[src/rtl/dk_sound_mixer.sv]
// Final mixing stage for the discrete sound voices: per-voice gain, summed on one
// time-multiplexed MAC, then arithmetic-shifted and saturated to a signed 16-bit sample.
module dk_sound_mixer #(
    parameter int unsigned NUM_INPUTS     = 4,
    parameter int unsigned GAIN_FRAC_BITS = 6
) (
    input  logic                     clk,
    input  logic                     reset,
    input  logic                     audio_clk_en,
    input  logic [NUM_INPUTS*16-1:0] inputs,
    input  logic [NUM_INPUTS*8-1:0]  gains,
    input  logic                     mute,
    output logic [15:0]              out,
    output logic                     out_valid,
    output logic                     overrun
);

    localparam int unsigned ACC_W = 25 + $clog2(NUM_INPUTS) + 1;
    localparam int unsigned IDX_W = (NUM_INPUTS > 1) ? $clog2(NUM_INPUTS) : 1;
    localparam logic [IDX_W-1:0] LAST_IDX = IDX_W'(NUM_INPUTS - 1);
    localparam logic signed [ACC_W-1:0] SAT_MAX = ACC_W'(32767);
    localparam logic signed [ACC_W-1:0] SAT_MIN = ACC_W'(-32768);

    typedef enum logic [1:0] {
        IDLE,
        ACCUM,
        FINISH
    } state_t;

    state_t                   state;
    logic [IDX_W-1:0]         idx;
    logic signed [ACC_W-1:0]  acc;
    logic signed [15:0]       held_samp [NUM_INPUTS];
    logic [7:0]               held_gain [NUM_INPUTS];
    logic                     held_mute;

    logic signed [24:0]       sample_ext;
    logic signed [24:0]       gain_ext;
    logic signed [24:0]       product;
    logic signed [ACC_W-1:0]  shifted;
    logic signed [15:0]       sat;

    // Gain is zero-extended so the signed multiply never treats gains >= 128 as negative.
    always_comb begin
        sample_ext = {{9{held_samp[idx][15]}}, held_samp[idx]};
        gain_ext   = {17'b0, held_gain[idx]};
        product    = sample_ext * gain_ext;
        shifted    = acc >>> GAIN_FRAC_BITS;
        if (shifted > SAT_MAX) begin
            sat = 16'sh7fff;
        end else if (shifted < SAT_MIN) begin
            sat = 16'sh8000;
        end else begin
            sat = shifted[15:0];
        end
    end

    always_ff @(posedge clk) begin
        if (reset) begin
            state     <= IDLE;
            idx       <= '0;
            acc       <= '0;
            out       <= '0;
            out_valid <= 1'b0;
            overrun   <= 1'b0;
            held_mute <= 1'b0;
            for (int unsigned i = 0; i < NUM_INPUTS; i++) begin
                held_samp[i] <= '0;
                held_gain[i] <= '0;
            end
        end else begin
            out_valid <= 1'b0;
            case (state)
                IDLE: begin
                    if (audio_clk_en) begin
                        for (int unsigned i = 0; i < NUM_INPUTS; i++) begin
                            held_samp[i] <= inputs[16*i +: 16];
                            held_gain[i] <= gains[8*i +: 8];
                        end
                        held_mute <= mute;
                        acc       <= '0;
                        idx       <= '0;
                        state     <= ACCUM;
                    end
                end
                ACCUM: begin
                    acc <= acc + {{(ACC_W-25){product[24]}}, product};
                    if (idx == LAST_IDX) begin
                        idx   <= '0;
                        state <= FINISH;
                    end else begin
                        idx <= idx + 1'b1;
                    end
                    if (audio_clk_en) begin
                        overrun <= 1'b1;
                    end
                end
                FINISH: begin
                    out       <= held_mute ? '0 : sat;
                    out_valid <= 1'b1;
                    state     <= IDLE;
                    if (audio_clk_en) begin
                        overrun <= 1'b1;
                    end
                end
                default: state <= IDLE;
            endcase
        end
    end

endmodule
[config.mk]
export PLATFORM = ihp-sg13g2
export DESIGN_NAME = dk_sound_mixer
export DESIGN_NICKNAME = d
export VERILOG_FILES = /design/src/rtl/dk_sound_mixer.sv
export SDC_FILE = /design/constraint.sdc
export NUM_CORES = 1
export LEC_CHECK = 0
export ABC_AREA = 1
export BUFFER_PORTS_ARGS = -buffer_cell sg13g2_buf_2
export CAP_MARGIN = 20
export CORE_AREA = 20 20 275 214
export CTS_CLUSTER_SIZE = 7
export DETAILED_ROUTE_END_ITERATION = 7
export DIE_AREA = 0 0 295 234
export PLACE_DENSITY_LB_ADDON = 0.3
export SLEW_MARGIN = 15
export SYNTH_ARGS = -nofsm -noshare
export SYNTH_HDL_FRONTEND = slang
export SYNTH_SLANG_ARGS = --single-unit
[constraint.sdc]
create_clock -name clk -period 4.7 [get_ports clk]
set_input_delay 0.235 -clock clk [delete_from_list [all_inputs] [get_ports clk]]
set_output_delay 0.235 -clock clk [all_outputs]
set_load 0.01 [all_outputs]
==> results.py, run 1 <==
metrics = {
    "cts": {
        "cts_tree": "done",
        "cts_max_level": 5,
        "ctsRootBufferMaster": "buf_8",
        "numCtsBuffers": 49,
        "clk_pin_slew_worst_paths_ps": 30,
        "clock-sinks": 149,
        "clk_latency_ps": 380,
        "clockBufferDepth": 3,
    },
    "floorplan": {
        "core-area_um2": 48100,
        "ios": 118,
        "rows": 50,
        "die_height_um": 234,
        "taps": 0,
        "start_util": 0.500,
        "dieArea_um2": 69000,
        "die_x_um": 295,
    },
    "cells_and_area": {
        "fin_cells": 2413,
        "fill_cells": 2727,
        "multi_input_area_um2": 14300,
        "fin_util": 0.593,
        "drive_above_1_share": 0.151,
        "area_delta_synth_final_pct": 18.8,
        "nets": 2504,
        "regArea_um2": 7300,
        "diodes": 0,
    },
    "placement": {
        "io_buffers": 117,
        "dp_hpwl_mm": 37.5,
        "pre_cts_slack_ps": 56.9,
        "dp_cells": 2230,
        "finalWeightedCongestion": 0.491,
    },
    "route": {
        "wl_metal3_mm": 19.6,
        "first_pass_iters": 4,
        "wl_metal2_mm": 27.0,
        "drc_errors": 0,
        "drt_iter0_drc": 542,
        "metal4_length_mm": 1.40,
        "avgRoutedWirePerCell_um": 19.9,
        "wl_mm": 48.0,
        "vias_per_cell": 5.35,
        "vias": 12900,
        "highest_layer": "Metal5",
        "drtAntennaViolNets": 0,
    },
    "setup_path": {
        "required_ps": 4950,
        "critical_path.top_delay_family": "simple AND/OR/NAND/NOR gates",
        "end_kind": "register",
        "cpMaxStageDelayCell": "dfrbpq_2",
        "cp_num_cells": 40,
        "crit_top_cell": "nand2_2",
        "r2r-end": "acc[26]",
        "endpoint": "acc[26]",
        "critPathArrivalTime_ps": 4690,
        "start_kind": "register",
        "reg2reg_depth": 40,
        "path_class": "reg -> reg",
        "max_stage_delay_ps": 190,
        "crit_fanout": 8,
        "path_buf_inv": 2,
        "r2r_slack_ps": 260,
    },
    "yosys": {
        "yosys.area_share.simple": 0.314,
        "yosysTopAreaCell": "dfrbpq_1",
        "synth.area.mux_share": 0,
        "yosysTopAreaCellShare": 0.304,
        "synth-seq-cells": 149,
        "synth_cell_type_count": 35,
        "ys_warn_count": 1,
        "avgSynthCellArea_um2": 12.2,
        "synth_comb_area_leader": "simple AND/OR/NAND/NOR gates",
        "ys.flop_type": "dfrbpq_1",
        "synth.area.top_cells": "dfrbpq_1, nand2_1, xor2_1",
        "synth_area_um2": 24000,
        "synth_compound_area_frac": 0.147,
        "synthCells": 1975,
        "synthXorXnorAreaFrac": 0.126,
        "yosysSeqAreaShare": 0.304,
    },
    "grt": {
        "gr-total-overflow": 0,
        "grt_pass1_wl_mm": 74.8,
        "grt_pass1_vias": 12300,
        "grt_max_degree": 17,
        "grt_usage": 0.0888,
        "antenna_found_initial": 0,
    },
    "sta": {
        "finalSetupViolCount": 0,
        "skew_ps": 5.75,
        "hold_viol": 0,
        "drv_fanout": 1,
        "worstMarginPinSlew_ps": 517,
        "setup_ws_ps": 262,
        "fin_crit_sh": 0.944,
        "slew-limit-headroom": 0.794,
        "fin_crit_ps": 4440,
        "fmax_ghz": 0.225,
        "drv_slew": 0,
    },
    "pwr": {
        "power_density_nw_per_um2": 157,
        "vdd_drop_max_mv": 4.96,
        "p_leak_nw": 1370,
    },
    "run": {
        "drv_cap": 0,
    },
    "outcome": {
        "violations": "fanout limit",
        "status": "complete, but fails checks",
    },
    "hold_path": {
        "hold_class": "in -> reg",
        "hp-start": "inputs[45]",
    },
}
## flip-flops by register name, summed over array words and instances, names as in the netlist, named ones only
signal     count
held_samp     64
held_gain     32
acc           28
out           16
idx            2
state          2
held_mute      1
out_valid      1
overrun        1
## kinds of logic after synthesis
kind of cell / Yosys count
XOR/XNOR: 209
AO/OA/AOI/OAI: 361
AND/OR/NAND/NOR: 918
flip-flops: 149
buffers and inverters: 337
other: 1
## final cells by class
cell class,instances,area share
timing repair buffer,339,0.106
tie,149,0.0379
clock inverter,11,0.00210
sequential,149,0.256
multi-input combinational,1488,0.500
inverter,228,0.0457
clock buffer,49,0.0527
## worst reg2reg max path, delay by kind of cell, from the launching register on
kind,cells,stage delay [ps]
buffers and inverters,2,220
DFF,1,190
and+or+nand+nor,27,2250
AOI/OAI and AO/OA,2,230
xor gates and xnor gates,9,1410
## synthesized netlist by cell type (all sizes together) (29+ instances only)
| cell type | count |
|---|---|
| nand2 | 475 |
| inv | 228 |
| a21o | 57 |
| nand2b | 29 |
| nor2 | 194 |
| o21ai | 179 |
| xor2 | 132 |
| dfrbpq | 149 |
| xnor2 | 77 |
| and2 | 55 |
| nand3 | 105 |
| buf | 109 |
| a21oi | 116 |
## metrics by stage
| step | power, mW | instance area (um2) | hold slack, ps | TNS, ps |
|---|---|---|---|---|
| 2_1_floorplan | 2.71 | 25100 | 265 | 0 |
| 3_3_place_gp | 2.84 | 25600 | 276 | 0 |
| 3_5_place_dp | 2.87 | 25600 | 292 | 0 |
| 4_1_cts | 4.38 | 27300 | 0.0634 | 0 |
| 5_1_grt | 4.68 | 28500 | 0.382 | -424 |
| 6_report | 4.47 | 28500 | 29.6 | 0 |
## cells in the final DEF, fill, tap and decap left out, drive strengths merged
master	n
nand3b	15
nor2b	25
and2	55
dfrbpq	149
a21o	57
nor2	194
dlygate4sd3	10
tiehi	149
xor2	132
a22oi	9
a21oi	116
buf	378
nor4	1
and3	1
xnor2	77
or2	7
nand4	4
o21ai	179
nor3	7
nand2b	29
inv	239
nand2	475
nand3	105
## what timing repair did
action,4_1_cts,5_1_grt
endpoints found under the setup margin,3,7
pin swaps,0,98
endpoints found under the hold margin,8,2
setup buffers,0,114
hold buffers,8,2
resized for setup,1,76
## where the power goes
| group | switching [mW] | total [mW] | internal [mW] |
|---|---|---|---|
| clock network | 0.478 | 1.50 | 1.02 |
| registers | 0.0363 | 1.87 | 1.83 |
| logic | 0.651 | 1.10 | 0.454 |
| total | 1.17 | 4.47 | 3.30 |
## per-layer routing
metal,vias to the layer above,track usage
Metal5,-,0
Metal4,4,0
Metal3,304,0.137
Metal2,5596,0.226
Metal1,7003,-
## worst min path at each step
stage / endpoint / cells past startpoint
6_report: held_samp[2][13] / 3
2_1_floorplan: acc[0] / 2
4_1_cts: held_gain[1][4] / 3
3_3_place_gp: acc[0] / 2
3_5_place_dp: acc[0] / 2
5_1_grt: held_samp[0][2] / 3
(Power assumes the default switching activity.)
==> run 2: changes to the inputs <==
Settings changed: PLACE_DENSITY set to 0.79, PLACE_DENSITY_LB_ADDON 0.3 to not set.
==> run 2 against run 1 <==
Compared with the run above:
- the run still ends with fanout limit unresolved
- clock power is essentially flat
- global-route usage rose by 0.051 points
- flip-flop and latch count unchanged
- worst hold slack is essentially flat
- via count up 2.1%
- worst setup slack lost 72 ps
- register-to-register slack got worse by 70 ps
- critical path type unchanged
- highest routed layer unchanged
==> results.py, run 2 (same netlist as run 1, synthesis figures left out) <==
metrics = {
    "outcome": {
        "status": "complete, but fails checks",
        "violations": "fanout limit",
    },
    "cells_and_area": {
        "largest_reg_flops": 64,
        "top_register": "held_samp",
        "final_common_cell": "nand2_1",
        "fin_cells": 2429,
        "multi_input_area_um2": 14200,
        "nets": 2520,
        "drive_above_1_share": 0.145,
        "diodes": 0,
        "area_delta_synth_final_pct": 19.7,
        "regArea_um2": 7300,
        "fill_cells": 2663,
        "largestRegisters": "held_samp (64), held_gain (32), acc (28)",
        "layout_common_cells": "nand2_1, inv_1, o21ai_1, buf_1, nor2_1",
        "final_area_um2": 28800,
    },
    "run": {
        "drv_cap": 0,
    },
    "cts": {
        "cts_max_level": 5,
        "cts_tree": "done",
        "clockBufferDepth": 3,
        "clock-sinks": 149,
        "numCtsBuffers": 49,
        "clk_latency_ps": 380,
        "ctsRootBufferMaster": "buf_8",
        "clk_pin_slew_worst_paths_ps": 30,
    },
    "setup_path": {
        "reg2reg_depth": 42,
        "crit_top_cell": "nand2_2",
        "critPathArrivalTime_ps": 4760,
        "cpMaxStageDelayCell": "dfrbpq_2",
        "r2r-end": "acc[26]",
        "endpoint": "acc[26]",
        "path_class": "reg -> reg",
        "required_ps": 4950,
        "r2r_slack_ps": 190,
        "end_kind": "register",
        "crit_fanout": 8,
        "start_kind": "register",
        "max_stage_delay_ps": 230,
    },
    "pwr": {
        "p_leak_nw": 1360,
        "power_density_nw_per_um2": 156,
        "vdd_drop_max_mv": 5.60,
        "p_total_mw": 4.48,
    },
    "hold_path": {
        "hp-start": "gains[9]",
        "hold_class": "in -> reg",
        "hold_depth": 3,
    },
    "floorplan": {
        "start_util": 0.500,
        "ios": 118,
        "taps": 0,
        "rows": 50,
        "dieArea_um2": 69000,
        "die_x_um": 295,
        "core-area_um2": 48100,
        "die_height_um": 234,
    },
    "placement": {
        "pre_cts_slack_ps": 28.8,
        "dp_cells": 2229,
        "finalWeightedCongestion": 0.499,
        "dp_hpwl_mm": 37.8,
        "io_buffers": 117,
        "place_area_um2": 25600,
    },
    "grt": {
        "gr-total-overflow": 0,
        "grt_usage": 0.0893,
        "grt_pass1_vias": 12600,
        "grt_pass1_wl_mm": 75.7,
        "grt_max_degree": 17,
        "antenna_found_initial": 0,
    },
    "sta": {
        "worstMarginPinSlew_ps": 479,
        "setup_ws_ps": 190,
        "finalSetupViolCount": 0,
        "fin_crit_ps": 4510,
        "fin_crit_sh": 0.960,
        "drv_fanout": 1,
        "fmax_ghz": 0.222,
        "drv_slew": 0,
        "slew-limit-headroom": 0.809,
        "skew_ps": 6.25,
        "whs_ps": 29.7,
        "hold_viol": 0,
    },
    "route": {
        "first_pass_iters": 5,
        "drt_iter0_drc": 713,
        "wl_metal3_mm": 19.5,
        "vias_per_cell": 5.42,
        "metal4_length_mm": 2.08,
        "highest_layer": "Metal5",
        "drtAntennaViolNets": 0,
        "drc_errors": 0,
        "vias": 13200,
        "wl_metal2_mm": 27.7,
        "avgRoutedWirePerCell_um": 20.3,
        "wl_mm": 49.3,
    },
}
==> run 2: per-layer routing <==
layer	up-vias	GRT usage
Metal5	-	0
Metal2	5744	0.227
Metal4	2	0.00167
Metal1	7047	-
Metal3	381	0.137
==> run 2: critical path, delay by kind of cell, from the launching register on <==
kind | cells | cell delay [ps]
xor gates and xnor gates | 8 | 1390
DFF | 1 | 230
and+or+nand+nor | 27 | 2080
buffers and inverters | 5 | 460
AOI/OAI and AO/OA | 2 | 230
==> run 2: worst min-delay path by stage <==
stage,endpoint,slack [ps]
6_report,held_gain[1][1],30
5_1_grt,held_gain[2][5],-7
4_1_cts,held_gain[2][6],0.2
3_5_place_dp,acc[0],280
3_3_place_gp,acc[0],280
2_1_floorplan,acc[0],260
==> run 2: stage by stage <==
stage,setup TNS (ps),utilization
floorplan,0,-
global placement,0,0.533
detailed placement,0,0.533
CTS,0,0.572
global route,-600,0.598
finish,0,0.598
==> run 2: area by class of cell <==
type                            count  share of cell area
Clock buffer                       49              0.0523
Clock inverter                     11             0.00208
Inverter                          228              0.0452
Multi-Input combinational cell   1488               0.495
Sequential cell                   149               0.254
Tie cell                          149              0.0376
Timing Repair Buffer              355               0.114
==> run 2: what timing repair did <==
item                                    in CTS  in global routing
resized for setup                            1                 64
endpoints found under the setup margin       1                  7
endpoints found under the hold margin       20                  2
hold buffers                                20                  2
gates cloned                                 0                  0
setup buffers                                0                118
pin swaps                                    0                 90
==> run 2: power breakdown <==
group,total [mW],switching (mW),internal [mW]
registers,1.87,0.0385,1.83
clock network,1.49,0.474,1.02
logic,1.12,0.658,0.464
total,4.48,1.17,3.31
==> run 3: changes to the inputs <==
Settings changed: REMOVE_ABC_BUFFERS set to 1.
==> run 3 against run 2 <==
Compared with the run above:
- the flow still finishes with violations (fanout limit)
- global-route usage shrank 0.15 points
- total power shrank 0.47%
- cell area down 1.1%
- first-iteration DRC count up 4.3%
- clock power hardly changed
- non-clock buffer count is 29 lower
==> results.py, run 3 (same netlist as run 1, synthesis figures left out) <==
metrics = {
    "setup_path": {
        "path_class": "reg -> reg",
        "max_stage_delay_ps": 230,
        "required_ps": 4950,
        "reg2reg_depth": 45,
        "end_kind": "register",
        "start_kind": "register",
        "r2r-end": "acc[25]",
        "cpMaxStageDelayCell": "dfrbpq_2",
        "crit_top_cell": "nand2_2",
        "critPathArrivalTime_ps": 4740,
        "crit_fanout": 8,
        "r2r_slack_ps": 210,
    },
    "sta": {
        "finalSetupViolCount": 0,
        "whs_ps": 29.9,
        "skew_ps": 15.7,
        "drv_fanout": 1,
        "fmax_ghz": 0.223,
        "worstMarginPinSlew_ps": 532,
        "slew-limit-headroom": 0.788,
        "fin_crit_ps": 4490,
        "hold_viol": 0,
        "drv_slew": 0,
        "fin_crit_sh": 0.954,
    },
    "cts": {
        "numCtsBuffers": 49,
        "ctsRootBufferMaster": "buf_8",
        "clk_latency_ps": 380,
        "clockBufferDepth": 3,
        "clock-sinks": 149,
        "clk_pin_slew_worst_paths_ps": 30,
        "cts_max_level": 5,
        "cts_tree": "done",
    },
    "grt": {
        "gr-total-overflow": 0,
        "grt.busiest_layer": "Metal2",
        "grtUsagemetal4": 0.000310,
        "grt_usage": 0.0878,
        "grt_use_metal2": 0.216,
        "grt_pass1_wl_mm": 74.2,
        "grt.metal3_usage": 0.142,
        "antenna_found_initial": 0,
        "grt_max_degree": 17,
        "grt_pass1_vias": 12300,
    },
    "floorplan": {
        "die_height_um": 234,
        "ios": 118,
        "core-area_um2": 48100,
        "rows": 50,
        "dieArea_um2": 69000,
        "start_util": 0.500,
        "taps": 0,
        "die_x_um": 295,
    },
    "hold_path": {
        "hp-start": "inputs[22]",
        "hold_depth": 3,
        "worstHoldEndpoint": "held_samp[1][6]",
        "hold_class": "in -> reg",
    },
    "cells_and_area": {
        "top_register": "held_samp",
        "final_common_cell": "nand2_1",
        "area_delta_synth_final_pct": 18.4,
        "drive_above_1_share": 0.144,
        "nets": 2491,
        "layout_common_cells": "nand2_1, inv_1, o21ai_1",
        "largestRegisters": "held_samp (64), held_gain (32), acc (28)",
        "fill_cells": 2692,
        "largest_reg_flops": 64,
        "diodes": 0,
        "final_area_um2": 28400,
        "fin_cells": 2400,
    },
    "placement": {
        "dp_hpwl_mm": 37.6,
        "place_area_um2": 25500,
        "io_buffers": 117,
        "finalWeightedCongestion": 0.522,
        "dp_cells": 2227,
    },
    "outcome": {
        "status": "complete, but fails checks",
        "violations": "fanout limit",
    },
    "route": {
        "first_pass_iters": 5,
        "metal4_length_mm": 1.95,
        "wl_metal3_mm": 20.3,
        "drc_errors": 0,
        "vias": 13000,
        "drt_iter0_drc": 744,
        "wl_metal2_mm": 26.2,
        "wl_mm": 48.5,
        "vias_per_cell": 5.41,
        "drtAntennaViolNets": 0,
        "avgRoutedWirePerCell_um": 20.2,
    },
    "pwr": {
        "vdd_drop_max_mv": 3.72,
        "p_leak_nw": 1380,
        "p_total_mw": 4.46,
        "power_density_nw_per_um2": 157,
    },
    "run": {
        "drv_cap": 0,
    },
}
-- run 3: changes by cell type in the layout (fill, tap and decap cells not counted), moves of 2 or more --
cell | before | now
buf_1 | 179 | 160
buf_4 | 9 | 6
buf_8 | 45 | 40
dlygate4sd3_1 | 22 | 20
inv_2 | 7 | 9
-- run 3: worst max path at each step --
stage / slack, ps / cells after the start / from / to
2_1_floorplan: 70 / 37 / register / acc[26]
3_3_place_gp: 240 / 39 / register / acc[26]
3_5_place_dp: 60 / 38 / register / acc[26]
4_1_cts: 40 / 37 / register / acc[26]
5_1_grt: -150 / 46 / register / acc[26]
6_report: 210 / 45 / register / acc[25]
-- run 3: layout make-up --
class / instances / area (um2) / area share
timing repair buffer: 326 / 2950 / 0.104
clock buffer: 49 / 1500 / 0.0529
inverter: 228 / 1300 / 0.0456
multi-input combinational: 1488 / 14200 / 0.501
sequential: 149 / 7300 / 0.257
clock inverter: 11 / 59.9 / 0.00211
tie: 149 / 1080 / 0.0380
-- run 3: stage by stage --
step,setup TNS (ps),worst slack (ps),utilization
after global routing,-584,-152,0.591
after global placement,0,244,0.531
final,0,214,0.591
after CTS,0,42.4,0.566
after detailed placement,0,61.2,0.531
after floorplan,0,73.2,-
-- run 3: what timing repair did --
| item | CTS | global route |
|---|---|---|
| hold buffers | 8 | 12 |
| resized for setup | 0 | 68 |
| setup buffers | 0 | 93 |
| hold endpoints to repair | 8 | 12 |
| endpoints found under the setup margin | 0 | 8 |
-- run 3: worst max-delay path, delay by kind of cell, from the launching register on --
kind            cells  cell delay [ps]
flops               1              230
buf+inv             6              560
xor+xnor            2              330
compound gates      4              530
simple gates       33             2700
-- run 3: layer usage --
layer	up-vias	share of wire
Metal3	382	0.42
Metal5	-	0
Metal1	6976	-
Metal2	5614	0.54
Metal4	0	0.040
-- run 3: report_power, final --
group	internal [mW]	total, mW	switching [mW]
Sequential	1.83	1.87	0.0379
Clock	1.02	1.50	0.479
Combinational	0.444	1.10	0.653
Total	3.29	4.46	1.17
